### config.mk
export PLATFORM = asap7
export DESIGN_NAME = nand_chain_tester
export DESIGN_NICKNAME = d
export VERILOG_FILES = /design/src/rtl/nand_chain_tester.sv
export SDC_FILE = /design/constraint.sdc
export NUM_CORES = 1
export LEC_CHECK = 0
export BUFFER_PORTS_ARGS = -buffer_cell BUFx2_ASAP7_75t_R
export CORE_MARGIN = 2
export CORE_UTILIZATION = 60
export CORNER = WC
export CTS_CLUSTER_DIAMETER = 10
export DETAILED_ROUTE_END_ITERATION = 10
export HOLD_SLACK_MARGIN = 10.0
export PLACE_DENSITY = 0.84
export SLEW_MARGIN = 15
export SYNTH_ARGS = -nofsm -noshare
export SYNTH_HDL_FRONTEND = slang
export SYNTH_SLANG_ARGS = --single-unit
export TNS_END_PERCENT = 100
### constraint.sdc
# times in ps, capacitances in fF
create_clock -name clk -period 700 [get_ports clk]
set_clock_uncertainty 5 [all_clocks]
set_input_delay 140 -clock clk [delete_from_list [all_inputs] [get_ports clk]]
set_output_delay 140 -clock clk [all_outputs]
set_load 0.5 [all_outputs]
### src/rtl/nand_chain_tester.sv
// Sweeps all 16 input vectors through an external four-input NAND chain and
// checks its e/f/g outputs against the expected logic values.
module nand_chain_tester #(
  parameter int unsigned SETTLE = 2
) (
  input  logic       clk,
  input  logic       reset,
  input  logic       start,
  input  logic       e_in,
  input  logic       f_in,
  input  logic       g_in,
  output logic       a,
  output logic       b,
  output logic       c,
  output logic       d,
  output logic       busy,
  output logic       done,
  output logic       pass,
  output logic [4:0] err_count,
  output logic [3:0] first_fail,
  output logic       fail_valid
);

  // state | meaning
  // IDLE  | waiting for start; results from the last sweep held
  // HOLD  | vector driven, waiting SETTLE cycles for the chain to settle
  // CHECK | compare chain outputs with expected values, advance vector
  // FIN   | one-cycle done pulse, pass latched
  typedef enum logic [1:0] {
    IDLE  = 2'd0,
    HOLD  = 2'd1,
    CHECK = 2'd2,
    FIN   = 2'd3
  } state_t;

  localparam logic [3:0] SETTLE_L = 4'(SETTLE);

  if (SETTLE < 1 || SETTLE > 15) begin : g_bad_settle
    $error("nand_chain_tester: SETTLE must be in 1..15");
  end

  state_t     state_q;
  logic [3:0] idx_q;
  logic [3:0] hold_cnt_q;
  logic [4:0] err_q;
  logic [3:0] first_fail_q;
  logic       fail_valid_q;
  logic       pass_q;
  logic       busy_q;
  logic       done_q;

  logic       exp_e;
  logic       exp_f;
  logic       exp_g;
  logic       mismatch_d;
  logic [4:0] err_d;

  always_comb begin
    exp_e      = ~(idx_q[3] & idx_q[2]);
    exp_f      = ~(idx_q[1] & exp_e);
    exp_g      = ~(idx_q[0] & exp_f);
    mismatch_d = (e_in != exp_e) | (f_in != exp_f) | (g_in != exp_g);
    err_d      = err_q;
    if (mismatch_d && err_q != 5'd16) begin
      err_d = err_q + 5'd1;
    end
  end

  always_ff @(posedge clk) begin
    if (reset) begin
      state_q      <= IDLE;
      idx_q        <= 4'd0;
      hold_cnt_q   <= 4'd0;
      err_q        <= 5'd0;
      first_fail_q <= 4'd0;
      fail_valid_q <= 1'b0;
      pass_q       <= 1'b0;
      busy_q       <= 1'b0;
      done_q       <= 1'b0;
    end else begin
      case (state_q)
        IDLE: begin
          if (start) begin
            state_q      <= HOLD;
            idx_q        <= 4'd0;
            hold_cnt_q   <= SETTLE_L;
            err_q        <= 5'd0;
            first_fail_q <= 4'd0;
            fail_valid_q <= 1'b0;
            pass_q       <= 1'b0;
            busy_q       <= 1'b1;
          end
        end
        HOLD: begin
          if (hold_cnt_q == 4'd1) begin
            state_q <= CHECK;
          end else begin
            hold_cnt_q <= hold_cnt_q - 4'd1;
          end
        end
        CHECK: begin
          err_q <= err_d;
          if (mismatch_d && !fail_valid_q) begin
            first_fail_q <= idx_q;
            fail_valid_q <= 1'b1;
          end
          // idx stays at 15 after the last vector so a..d hold the final stimulus
          if (idx_q == 4'd15) begin
            state_q <= FIN;
            busy_q  <= 1'b0;
            done_q  <= 1'b1;
            pass_q  <= (err_d == 5'd0);
          end else begin
            state_q    <= HOLD;
            idx_q      <= idx_q + 4'd1;
            hold_cnt_q <= SETTLE_L;
          end
        end
        FIN: begin
          state_q <= IDLE;
          done_q  <= 1'b0;
        end
        default: begin
          state_q <= IDLE;
          busy_q  <= 1'b0;
          done_q  <= 1'b0;
        end
      endcase
    end
  end

  assign a          = idx_q[3];
  assign b          = idx_q[2];
  assign c          = idx_q[1];
  assign d          = idx_q[0];
  assign busy       = busy_q;
  assign done       = done_q;
  assign pass       = pass_q;
  assign err_count  = err_q;
  assign first_fail = first_fail_q;
  assign fail_valid = fail_valid_q;

endmodule

==> impl_results.md, run 1 <==
* Status: completed
* Design Area, Final at ~22 um^2
* Aggregate global routing overflow at 0
* Horiz. Die Dim at 9.76 um
* Post-detailed-route wirelength per cell at 1.65 um
* Count leader, synth: INVx1
* Syn_nets at 170
* Core box area at 30.6 um^2
* CP Class: reg2reg
* Via density at 6.60
* WP buf/inv at 1
* CP top delay family: flip-flops
* RD Place Congestion at 0.494
* Worst-path cell chain: INVx2, OAI21x1, OA21x2, OR4x1, XOR2x2, AND2x2
* Post-Route Utilization at 71.7%
* Global route hottest layer: M2
* P_leak at ~290 nW
* M3 Track Usage GR at 8.99%
* Placed inst area at 21.7 um^2
* Fin nets at 186
* Crit path max fanout at 10
* R2R Setup Slk at 243 ps
* Via count at 1445
* Row cnt at 20
* Syn-to-layout area delta at 10.1%
* Synth cell types at 31
* Worst Path Arrival at between 500 and 600 ps
* PD cells at roughly 2800 nW/um^2
* Starting Density at 65.1%
* Worst Path Required at between 700 and 800 ps
* Final setup fails at 0
* Max rail drop VDD at 1710 uV
* Vias in the first global route at 1288
* Gr usage total at 4.59%
* CTS Hold Bufs at 0
* Placed cell count at 215
* Drt drc at 0
* Post-synthesis sequential area ratio at about a third
* Root Buffer: BUFx2
* Crit start category: flop
* First-pass GRT wire length at approximately 600 um
* Worst-path clk slew at 60 ps
* Die H at around 9.8 um
* Final worst path period need at 457 ps
* Final TNS setup at 0 ps
* Post-cts sizing count at 0
* Deepest clock path buffer count at 2
* Final period utilization at ~65%
* Ys flop type: DFFHQNx1
* Setup Buffers After CTS at 0
* Max-Cap Viols at 0
* Skew-Pair Late Insertion Delay at 72 ps
* H-tree depth at 1
* Relative slew slack at 59.8%
* Async set-reset flop share out of synthesis at 0%
* Die area at 95.3 um^2
* Ratio of cells with drive above 1 in the final layout at 37.4%
* Synth Instances at 164
* Min-Delay Path Class: reg2reg
* ANT nets after route at 0
* Unrepaired setup endpoints after global routing: false
* CTS tree: done
* Initial DRC Count at 22
* Yosys top cell by area: DFFHQNx1
* Yosys warnings at 1
* Routed Wire Length at between 300 and 400 um
* Drt first pass iters at 2
* Share of the synthesized area in the top cell type at between 30% and 40%
* CTS Buf Count at 3
* Finished Layout Cells at 219
* Crit end category: flop
* I/O Buffers at 22
* Endpoints failing hold at 0
* Worst-Margin Slew at 129 ps
* Largest net degree at the start of global routing at 15
* M2 Use GR at 10.4%
* Slew Viols, Final at 0
* Synth area leaders: DFFHQNx1 34%, INVx1 5.7%, OA21x2 5.1%, AOI21x1 4.7%, OAI21x1 4.7%
* Slowest Stage Delay on Critical Path at about 120 ps
* M4 GRT Util at 1.50%
* F_max at 2.19 GHz
* Crit-path slowest cell: DFFHQNx1
* Antenna Cells at 0
* CTS sink count at 23
* Yosys reg bits at 23
* Synth cell count leaders: 26 x INVx1, 23 x DFFHQNx1, 10 x AO21x1, 10 x OA21x2, 9 x OR2x2
* Ports at 23
* Mean post-synth cell area at 0.122 um^2
* Hpwl dp at 287 um
* Synthesized cell area at 19.9 um^2
==> layout make-up <==
type                       count  area [um^2]
multi-input combinational    103         11.0
timing repair buffer          22         1.60
tap                           40         1.17
sequential                    23         6.71
fill                         148         8.68
inverter                      27         1.20
clock buffer                   4        0.292
==> cell usage in the layout, fill, tap and decap left out, types with 2 or more instances in the layout <==
| cell type | netlist | layout |
|---|---|---|
| DFFHQNx1 | 23 | 23 |
| AND3x1 | 3 | 3 |
| AND4x1 | 2 | 2 |
| AO21x1 | 10 | 10 |
| OR3x1 | 7 | 7 |
| OR2x2 | 9 | 9 |
| AND2x2 | 8 | 8 |
| BUFx2 | 6 | 26 |
| NAND2x1 | 5 | 5 |
| AOI21x1 | 8 | 8 |
| INVx1 | 26 | 26 |
| AO31x2 | 2 | 2 |
| OA211x2 | 5 | 5 |
| AO32x1 | 2 | 2 |
| OA21x2 | 10 | 10 |
| XNOR2x2 | 2 | 2 |
| NOR2x1 | 7 | 7 |
| OR4x1 | 6 | 6 |
| OAI21x1 | 8 | 8 |
==> metrics by stage <==
stage | total power (W) | hold slack, ps | setup slack [ps]
6_report | 0.0000615 | 75.3 | 243
5_1_grt | 0.0000631 | 78.2 | 229
4_1_cts | 0.0000615 | 74.5 | 246
3_5_place_dp | 0.0000491 | 74.5 | 213
3_3_place_gp | 0.0000488 | 73.9 | 220
2_1_floorplan | 0.0000476 | 70.5 | 240
==> where the power goes <==
part	internal (W)	total (W)	leakage, nW	switching (W)
Sequential	0.0000326	0.0000344	59.7	0.00000173
Clock	0.00000455	0.0000136	3.77	0.00000908
Combinational	0.00000657	0.0000135	226	0.00000669
==> worst reg2reg max path, stage delays in order (launching register included) <==
cell	delay [ps]
DFFHQNx1	119
INVx2	58
OAI21x1	60
OA21x2	59
OR4x1	64
XOR2x2	52
AND2x2	28
==> state kept, by name (all words and copies together), names as in the netlist <==
signal,flops
busy,1
fail_valid,1
state_q,2
hold_cnt_q,4
first_fail,4
idx_q,4
done,1
err_count,5
pass,1
==> kinds of logic after synthesis <==
group | count (synthesis) | share of synthesized area (%)
simple gates | 50 | 23.0
compound gates | 48 | 27.9
buf+inv | 38 | 11.3
flops | 23 | 33.7
xor+xnor | 5 | 4.17
==> path summary, 6_finish.rpt <==
kind	startpoint	end	cells past startpoint
setup / recovery	state_q[1]	hold_cnt_q[3]	6
hold / removal	fail_valid	fail_valid	1
setup reg to reg	state_q[1]	hold_cnt_q[3]	6
hold reg to reg	fail_valid	fail_valid	1
==> layer usage <==
metal,vias to the layer above,wire (um)
M6,0,0
M3,69,180
M7,-,0
M5,0,10
M4,15,27
M2,790,143
M1,571,-
Power figures use the tool's default switching activity.
==> run 2: changes to the inputs <==
--- a/config.mk
+++ b/config.mk
@@ -5,14 +5,15 @@
 export SDC_FILE = /design/constraint.sdc
 export NUM_CORES = 1
 export LEC_CHECK = 0
+export ABC_AREA = 1
 export BUFFER_PORTS_ARGS = -buffer_cell BUFx2_ASAP7_75t_R
 export CORE_MARGIN = 2
-export CORE_UTILIZATION = 60
+export CORE_UTILIZATION = 57
 export CORNER = WC
 export CTS_CLUSTER_DIAMETER = 10
 export DETAILED_ROUTE_END_ITERATION = 10
 export HOLD_SLACK_MARGIN = 10.0
-export PLACE_DENSITY = 0.84
+export PLACE_DENSITY = 0.81
 export SLEW_MARGIN = 15
 export SYNTH_ARGS = -nofsm -noshare
 export SYNTH_HDL_FRONTEND = slang
==> constraint.sdc (replaced) <==
# times in ps, capacitances in fF
create_clock -name clk -period 454 [get_ports clk]
set_clock_uncertainty 5 [all_clocks]
set_input_delay 90.8 -clock clk [delete_from_list [all_inputs] [get_ports clk]]
set_output_delay 90.8 -clock clk [all_outputs]
set_load 0.5 [all_outputs]
==> run 2 against run 1 <==
Register-to-register slack got worse by 230 ps. Die area increased by 4.3%. Power up 69%. Non-clock buffer count is 9 higher. Via count down 0.90%. First-iteration DRC count increased by 27%. Critical path depth is 3 higher. Critical endpoint is now first_fail[2]. Highest routed layer unchanged.
==> impl_results.md, run 2 <==
* Worst-Margin Slew at 116 ps (was 129 ps)
* Antenna Cells at 0 (unchanged)
* Crit end category: flop (unchanged)
* ANT nets after route at 0 (unchanged)
* Status: completed (unchanged)
* F_max at 2.26 GHz (was 2.19 GHz)
* Deepest clock path buffer count at 2 (unchanged)
* Synth Instances at 174 (was 164)
* Worst-path clk slew at 65 ps (was 60 ps)
* H-tree depth at 1 (unchanged)
* Min-Delay Path Class: in2reg (was reg2reg)
* RD Place Congestion at 0.505 (was 0.494)
* Die H at 9.97 um (was 9.76 um)
* Synth cell count leaders: 24 x INVx1, 23 x DFFHQNx1, 22 x NOR2x1 (was 26 x INVx1, 23 x DFFHQNx1, 10 x AO21x1, 10 x OA21x2, 9 x OR2x2)
* Post-cts sizing count at 0 (unchanged)
* Via count at 1432 (was 1445)
* Drt first pass iters at 2 (unchanged)
* M2 wire length at 144 um (was 143 um)
* Root Buffer: BUFx2 (unchanged)
* Max-Cap Viols at 0 (unchanged)
* First-pass GRT wire length at 596 um (was 595 um)
* Hold WS at 30.2 ps (was 75.3 ps)
* Via density at 5.87 (was 6.60)
* CTS tree: done (unchanged)
* Synth area leaders: DFFHQNx1 33%, NOR2x1 9.5%, AND2x2 6.0%, AO21x1 5.6%, AOI21x1 5.2% (was DFFHQNx1 34%, INVx1 5.7%, OA21x2 5.1%, AOI21x1 4.7%, OAI21x1 4.7%)
* Hpwl dp at 300 um (was 287 um)
* P_leak at 324 nW (was 290 nW)
* Worst Path Required at 509 ps (was 754 ps)
* Slew Viols, Final at 0 (unchanged)
* Share of the synthesized area in the top cell type at 33.0% (was 33.7%)
* Largest net degree at the start of global routing at 14 (was 15)
* CTS Buf Count at 3 (unchanged)
* Final period utilization at 97.6% (was 65.3%)
* PD cells at 4390 nW/um^2 (was 2800 nW/um^2)
* Largest register FFs at 5 (unchanged)
* Core box area at 33.4 um^2 (was 30.6 um^2)
* Design Area, Final at 23.7 um^2 (was 21.9 um^2)
* Horiz. Die Dim at 9.97 um (was 9.76 um)
* Fillers at 187 (was 148)
* Final worst path period need at 443 ps (was 457 ps)
* Post-synthesis sequential area ratio at 33.0% (was 33.7%)
* Placed inst area at 22.9 um^2 (was 21.7 um^2)
* Syn-to-layout area delta at 16.5% (was 10.1%)
* Sw Share at 28.6% (was 28.4%)
* Most frequent cells in the layout: 32 x BUFx2, 24 x INVx1, 23 x DFFHQNx1, 22 x NOR2x1, 14 x AND2x2 (was 26 x INVx1, 26 x BUFx2, 23 x DFFHQNx1, 10 x OA21x2, 10 x AO21x1)
* Part of the power in combinational logic at 22.5% (was 21.9%)
* Aggregate global routing overflow at 0 (unchanged)
* Final setup fails at 0 (unchanged)
* M4 wire len at 24 um (was 27 um)
* Ports at 23 (unchanged)
* Count leader, synth: INVx1 (unchanged)
* Initial DRC Count at 28 (was 22)
* Skew-Pair Late Insertion Delay at 74 ps (was 72 ps)
* Row cnt at 21 (was 20)
* Ratio of cells with drive above 1 in the final layout at 38.1% (was 37.4%)
* Routed Wire Length at 368 um (was 362 um)
* Psw at 0.0000297 W (was 0.0000175 W)
* Yosys reg bits at 23 (unchanged)
* Endpoints failing hold at 0 (unchanged)
* Finished Layout Cells at 244 (was 219)
* Drt drc at 0 (unchanged)
* Max rail drop VDD at 2920 uV (was 1710 uV)
* Seq pwr share at 51.1% (was 55.9%)
* M3 wire length at 190 um (was 180 um)
* Vias in the first global route at 1375 (was 1288)
* Placed cell count at 236 (was 215)
* Syn_nets at 180 (was 170)
* Fin nets at 209 (was 186)
* Crit path max fanout at 6 (was 10)
* Yosys warnings at 1 (unchanged)
* Synth cell types at 24 (was 31)
* I/O Buffers at 22 (unchanged)
* Mean post-synth cell area at 0.117 um^2 (was 0.122 um^2)
* Gr usage total at 4.57% (was 4.59%)
* Post-detailed-route wirelength per cell at 1.51 um (was 1.65 um)
* CP Class: reg2reg (unchanged)
* Crit start category: flop (unchanged)
* Die area at 99.4 um^2 (was 95.3 um^2)
* Final worst slack at 10.9 ps (was 243 ps)
* Relative slew slack at 63.9% (was 59.8%)
* Clock network power share at 26.4% (was 22.1%)
* Async set-reset flop share out of synthesis at 0% (unchanged)
* CTS sink count at 23 (unchanged)
* Worst Path Arrival at 498 ps (was 511 ps)
* Place WS at 12.4 ps (was 213 ps)
* P_int at 0.0000739 W (was 0.0000437 W)
* Most common cell after layout, fill and taps aside: BUFx2
* Yosys top cell by area: DFFHQNx1 (unchanged)
* Synthesized cell area at 20.3 um^2 (was 19.9 um^2)
* Ys flop type: DFFHQNx1 (unchanged)
* Final TNS setup at 0 ps (unchanged)
* Starting Density at 60.9% (was 65.1%)
run 2: worst max-delay path, cell delays in order, from the launching register on:
cell      delay [ps]
DFFHQNx1         115
BUFx3             43
OAI21x1           28
NOR2x1            25
OAI21x1           35
NOR2x1            44
NOR2x2            34
AND3x1            46
AO21x1            26
AND2x2            28
run 2: path summary, 6_finish.rpt:
kind / cells after the start / from / endpoint / slack [ps]
min: 2 / reset / err_count[3] / 30
max reg2reg: 9 / idx_q[3] / first_fail[2] / 11
max: 9 / idx_q[3] / first_fail[2] / 11
min reg2reg: 2 / pass / pass / 95
run 2: cells by family after synthesis:
logic type      count (synthesis)  share of synthesized area (%)
flops                          23                           33.0
xor+xnor                        6                           4.81
compound gates                 42                           22.0
buf+inv                        39                           10.6
simple gates                   64                           29.6
run 2: repair_timing:
| item | in CTS | in global routing |
|---|---|---|
| hold buffers | 0 | 0 |
| setup buffers | 0 | 4 |
| setup endpoints to repair | 0 | 6 |
run 2: area by class of cell:
| type | count | area (um^2) | area share [%] |
|---|---|---|---|
| inverters | 32 | 1.56 | 6.59 |
| multi-input cells | 112 | 11.5 | 48.4 |
| well taps | 42 | 1.22 | 5.18 |
| flip-flops and latches | 23 | 6.71 | 28.3 |
| repair buffers | 31 | 2.29 | 9.67 |
| clock buffers | 4 | 0.423 | 1.79 |
run 2: per-stage QoR:
step | util [%] | total power (W)
after CTS | 69.9 | 0.000104
after global routing | 70.9 | 0.000107
after detailed placement | 68.7 | 0.0000784
after global placement | 68.7 | 0.0000780
final | 70.9 | 0.000104
after floorplan | - | 0.0000751
run 2: routing by layer:
metal	up-vias	GRT usage (%)	part of all wire, %
M6	0	0	0
M7	-	0	0
M4	18	1.59	6.5
M5	0	1.41	2.4
M1	596	-	-
M2	760	9.50	39
M3	58	9.58	52
run 2: power by group through the flow:
stage          Combinational [W]  Clock (W)  Sequential (W)
3_3_place_gp           0.0000230          0       0.0000550
2_1_floorplan          0.0000202          0       0.0000548
6_report               0.0000234  0.0000275       0.0000531
5_1_grt                0.0000246  0.0000295       0.0000532
3_5_place_dp           0.0000234          0       0.0000551
4_1_cts                0.0000235  0.0000274       0.0000531
==> run 3: changes to the inputs <==
--- a/config.mk
+++ b/config.mk
@@ -7,13 +7,15 @@
 export LEC_CHECK = 0
 export ABC_AREA = 1
 export BUFFER_PORTS_ARGS = -buffer_cell BUFx2_ASAP7_75t_R
+export CAP_MARGIN = 5
 export CORE_MARGIN = 2
-export CORE_UTILIZATION = 57
+export CORE_UTILIZATION = 59
 export CORNER = WC
+export CTS_BUF_LIST = BUFx8_ASAP7_75t_R
 export CTS_CLUSTER_DIAMETER = 10
 export DETAILED_ROUTE_END_ITERATION = 10
 export HOLD_SLACK_MARGIN = 10.0
-export PLACE_DENSITY = 0.81
+export PLACE_DENSITY = 0.83
 export SLEW_MARGIN = 15
 export SYNTH_ARGS = -nofsm -noshare
 export SYNTH_HDL_FRONTEND = slang
==> run 3 against run 2 <==
Setup slack gained 7.7 ps. Non-clock buffer count shrank 1. Register-to-register slack gained 8 ps. Final area grew 0.25%. Sequential power grew 0.8%. Combinational power is essentially flat.
==> impl_results.md, run 3 (same netlist as run 2, synthesis figures left out) <==
* Status: completed (unchanged)
* Most frequent cells in the layout: 29 x BUFx2, 25 x INVx1, 23 x DFFHQNx1, 22 x NOR2x1, 14 x AND2x2 (was 32 x BUFx2, 24 x INVx1, 23 x DFFHQNx1, 22 x NOR2x1, 14 x AND2x2)
* Worst-Margin Slew at 117 ps (was 116 ps)
* Fillers at 191 (was 187)
* RD Place Congestion at 0.500 (was 0.505)
* Ratio of cells with drive above 1 in the final layout at 37.3% (was 38.1%)
* Hpwl dp at 287 um (was 300 um)
* Via density at 5.74 (was 5.87)
* Aggregate global routing overflow at 0 (unchanged)
* Via count at 1394 (was 1432)
* Worst Path Required at 493 ps (was 509 ps)
* M3 Track Usage GR at 9.58% (about the same)
* Root Buffer: BUFx8 (was BUFx2)
* Placed cell count at 236 (unchanged)
* Drt first pass iters at 2 (unchanged)
* Fin nets at 208 (was 209)
* PD cells at 4590 nW/um^2 (was 4390 nW/um^2)
* Gr usage total at 4.42% (was 4.57%)
* CTS sink count at 23 (unchanged)
* Hold WS at 52.5 ps (was 30.2 ps)
* Worst-path clk slew at 24 ps (was 65 ps)
* CP Class: reg2reg (unchanged)
* R2R Setup Slk at 19 ps (was 11 ps)
* CTS Buf Count at 3 (unchanged)
* Design Area, Final at 23.7 um^2 (about the same)
* Largest register FFs at 5 (unchanged)
* I/O Buffers at 22 (unchanged)
* Syn-to-layout area delta at 16.8% (was 16.5%)
* Final period utilization at 95.9% (was 97.6%)
* Endpoints failing hold at 0 (unchanged)
* Most common cell after layout, fill and taps aside: BUFx2 (unchanged)
* Largest net degree at the start of global routing at 14 (unchanged)
* P_leak at 324 nW (about the same)
* Finished Layout Cells at 243 (was 244)
* Horiz. Die Dim at 9.87 um (was 9.97 um)
* Ports at 23 (unchanged)
* Worst Path Arrival at 474 ps (was 498 ps)
* Final TNS setup at 0 ps (unchanged)
* Max rail drop VDD at 3600 uV (was 2920 uV)
* F_max at 2.30 GHz (was 2.26 GHz)
* M2 Use GR at 8.97% (was 9.50%)
* Die H at 9.87 um (was 9.97 um)
* Final setup fails at 0 (unchanged)
* Min-Delay Path Class: in2reg (unchanged)
* Crit start category: flop (unchanged)
* Post-detailed-route wirelength per cell at 1.44 um (was 1.51 um)
* Antenna Cells at 0 (unchanged)
* M4 GRT Util at 1.80% (was 1.59%)
* Core box area at 32.8 um^2 (was 33.4 um^2)
* Starting Density at 62.0% (was 60.9%)
* Final Power at 0.000109 W (was 0.000104 W)
* Global route hottest layer: M3 (unchanged)
* Relative slew slack at 63.3% (was 63.9%)
* H-tree depth at 1 (unchanged)
* Skew-Pair Late Insertion Delay at 64 ps (was 74 ps)
* Final worst path period need at 435 ps (was 443 ps)
* Crit end category: flop (unchanged)
* Die area at 97.4 um^2 (was 99.4 um^2)
* CTS Hold Bufs at 0 (unchanged)
* ANT nets after route at 0 (unchanged)
* Slew Viols, Final at 0 (unchanged)
* Drt drc at 0 (unchanged)
* First-pass GRT wire length at 580 um (was 596 um)
* Initial DRC Count at 14 (was 28)
* Crit path max fanout at 5 (was 6)
* CTS tree: done (unchanged)
* Vias in the first global route at 1359 (was 1375)
* Deepest clock path buffer count at 2 (unchanged)
* Placed inst area at 22.9 um^2 (unchanged)
* Routed Wire Length at 349 um (was 368 um)
* Row cnt at 21 (unchanged)
* Max-Cap Viols at 0 (unchanged)
==> run 3: cell types whose count changed in the layout (fill, tap and decap cells not counted) <==
cell	before	now
BUFx2	32	29
BUFx8	0	3
BUFx10	1	0
BUFx3	2	1
INVx1	24	25
==> run 3: where the power goes <==
part	leakage [nW]	switching [W]	total (W)	internal, W
Combinational	254	0.0000124	0.0000233	0.0000107
Clock	10.3	0.0000142	0.0000322	0.0000180
Sequential	59.7	0.00000235	0.0000535	0.0000510
Total	324	0.0000289	0.000109	0.0000797
==> run 3: critical path, cell delays in order (launching register included) <==
cell	delay, ps
DFFHQNx1	102
NOR2x2	43
OAI21x1	33
XOR2x2	57
OAI21x1	45
INVx2	25
AOI21x1	23
NOR2x1	23
NOR2x1	22
NAND2x1	18
AOI21x1	17
==> run 3: path summary, 6_finish.rpt <==
path / from / cells past startpoint / endpoint
worst max register to register: idx_q[3] / 10 / pass
worst min register to register: pass / 2 / pass
worst max-delay path: idx_q[3] / 10 / pass
worst min-delay path: reset / 2 / err_count[3]
==> run 3: stage by stage <==
stage	util, %	worst slack (ps)
after floorplan	-	37.7
after global placement	70.0	12.3
after detailed placement	70.0	12.9
after CTS	71.7	12.1
after global routing	72.4	-1.52
final	72.4	18.7
==> run 3: area by class of cell <==
| type | instances | area (um^2) | area share (%) |
|---|---|---|---|
| clock inverters | 1 | 0.0437 | 0.184 |
| multi-input cells | 112 | 11.5 | 48.3 |
| inverters | 32 | 1.56 | 6.58 |
| flip-flops and latches | 23 | 6.71 | 28.3 |
| clock buffers | 3 | 0.525 | 2.21 |
| repair buffers | 30 | 2.20 | 9.28 |
| well taps | 42 | 1.22 | 5.16 |
==> run 3: repair_timing <==
action | CTS | global route
resized for setup | 0 | 0
setup endpoints to repair | 0 | 1
setup buffers | 0 | 3
==> run 3: metal layers <==
layer  routed length [um]  share of wire (%)  vias to the layer above
M1                      -                  -                      595
M2                    135                 39                      721
M3                    176                 50                       61
M4                     31                8.9                       17
M5                      7                2.0                        0
M6                      0                  0                        0
M7                      0                  0                        -
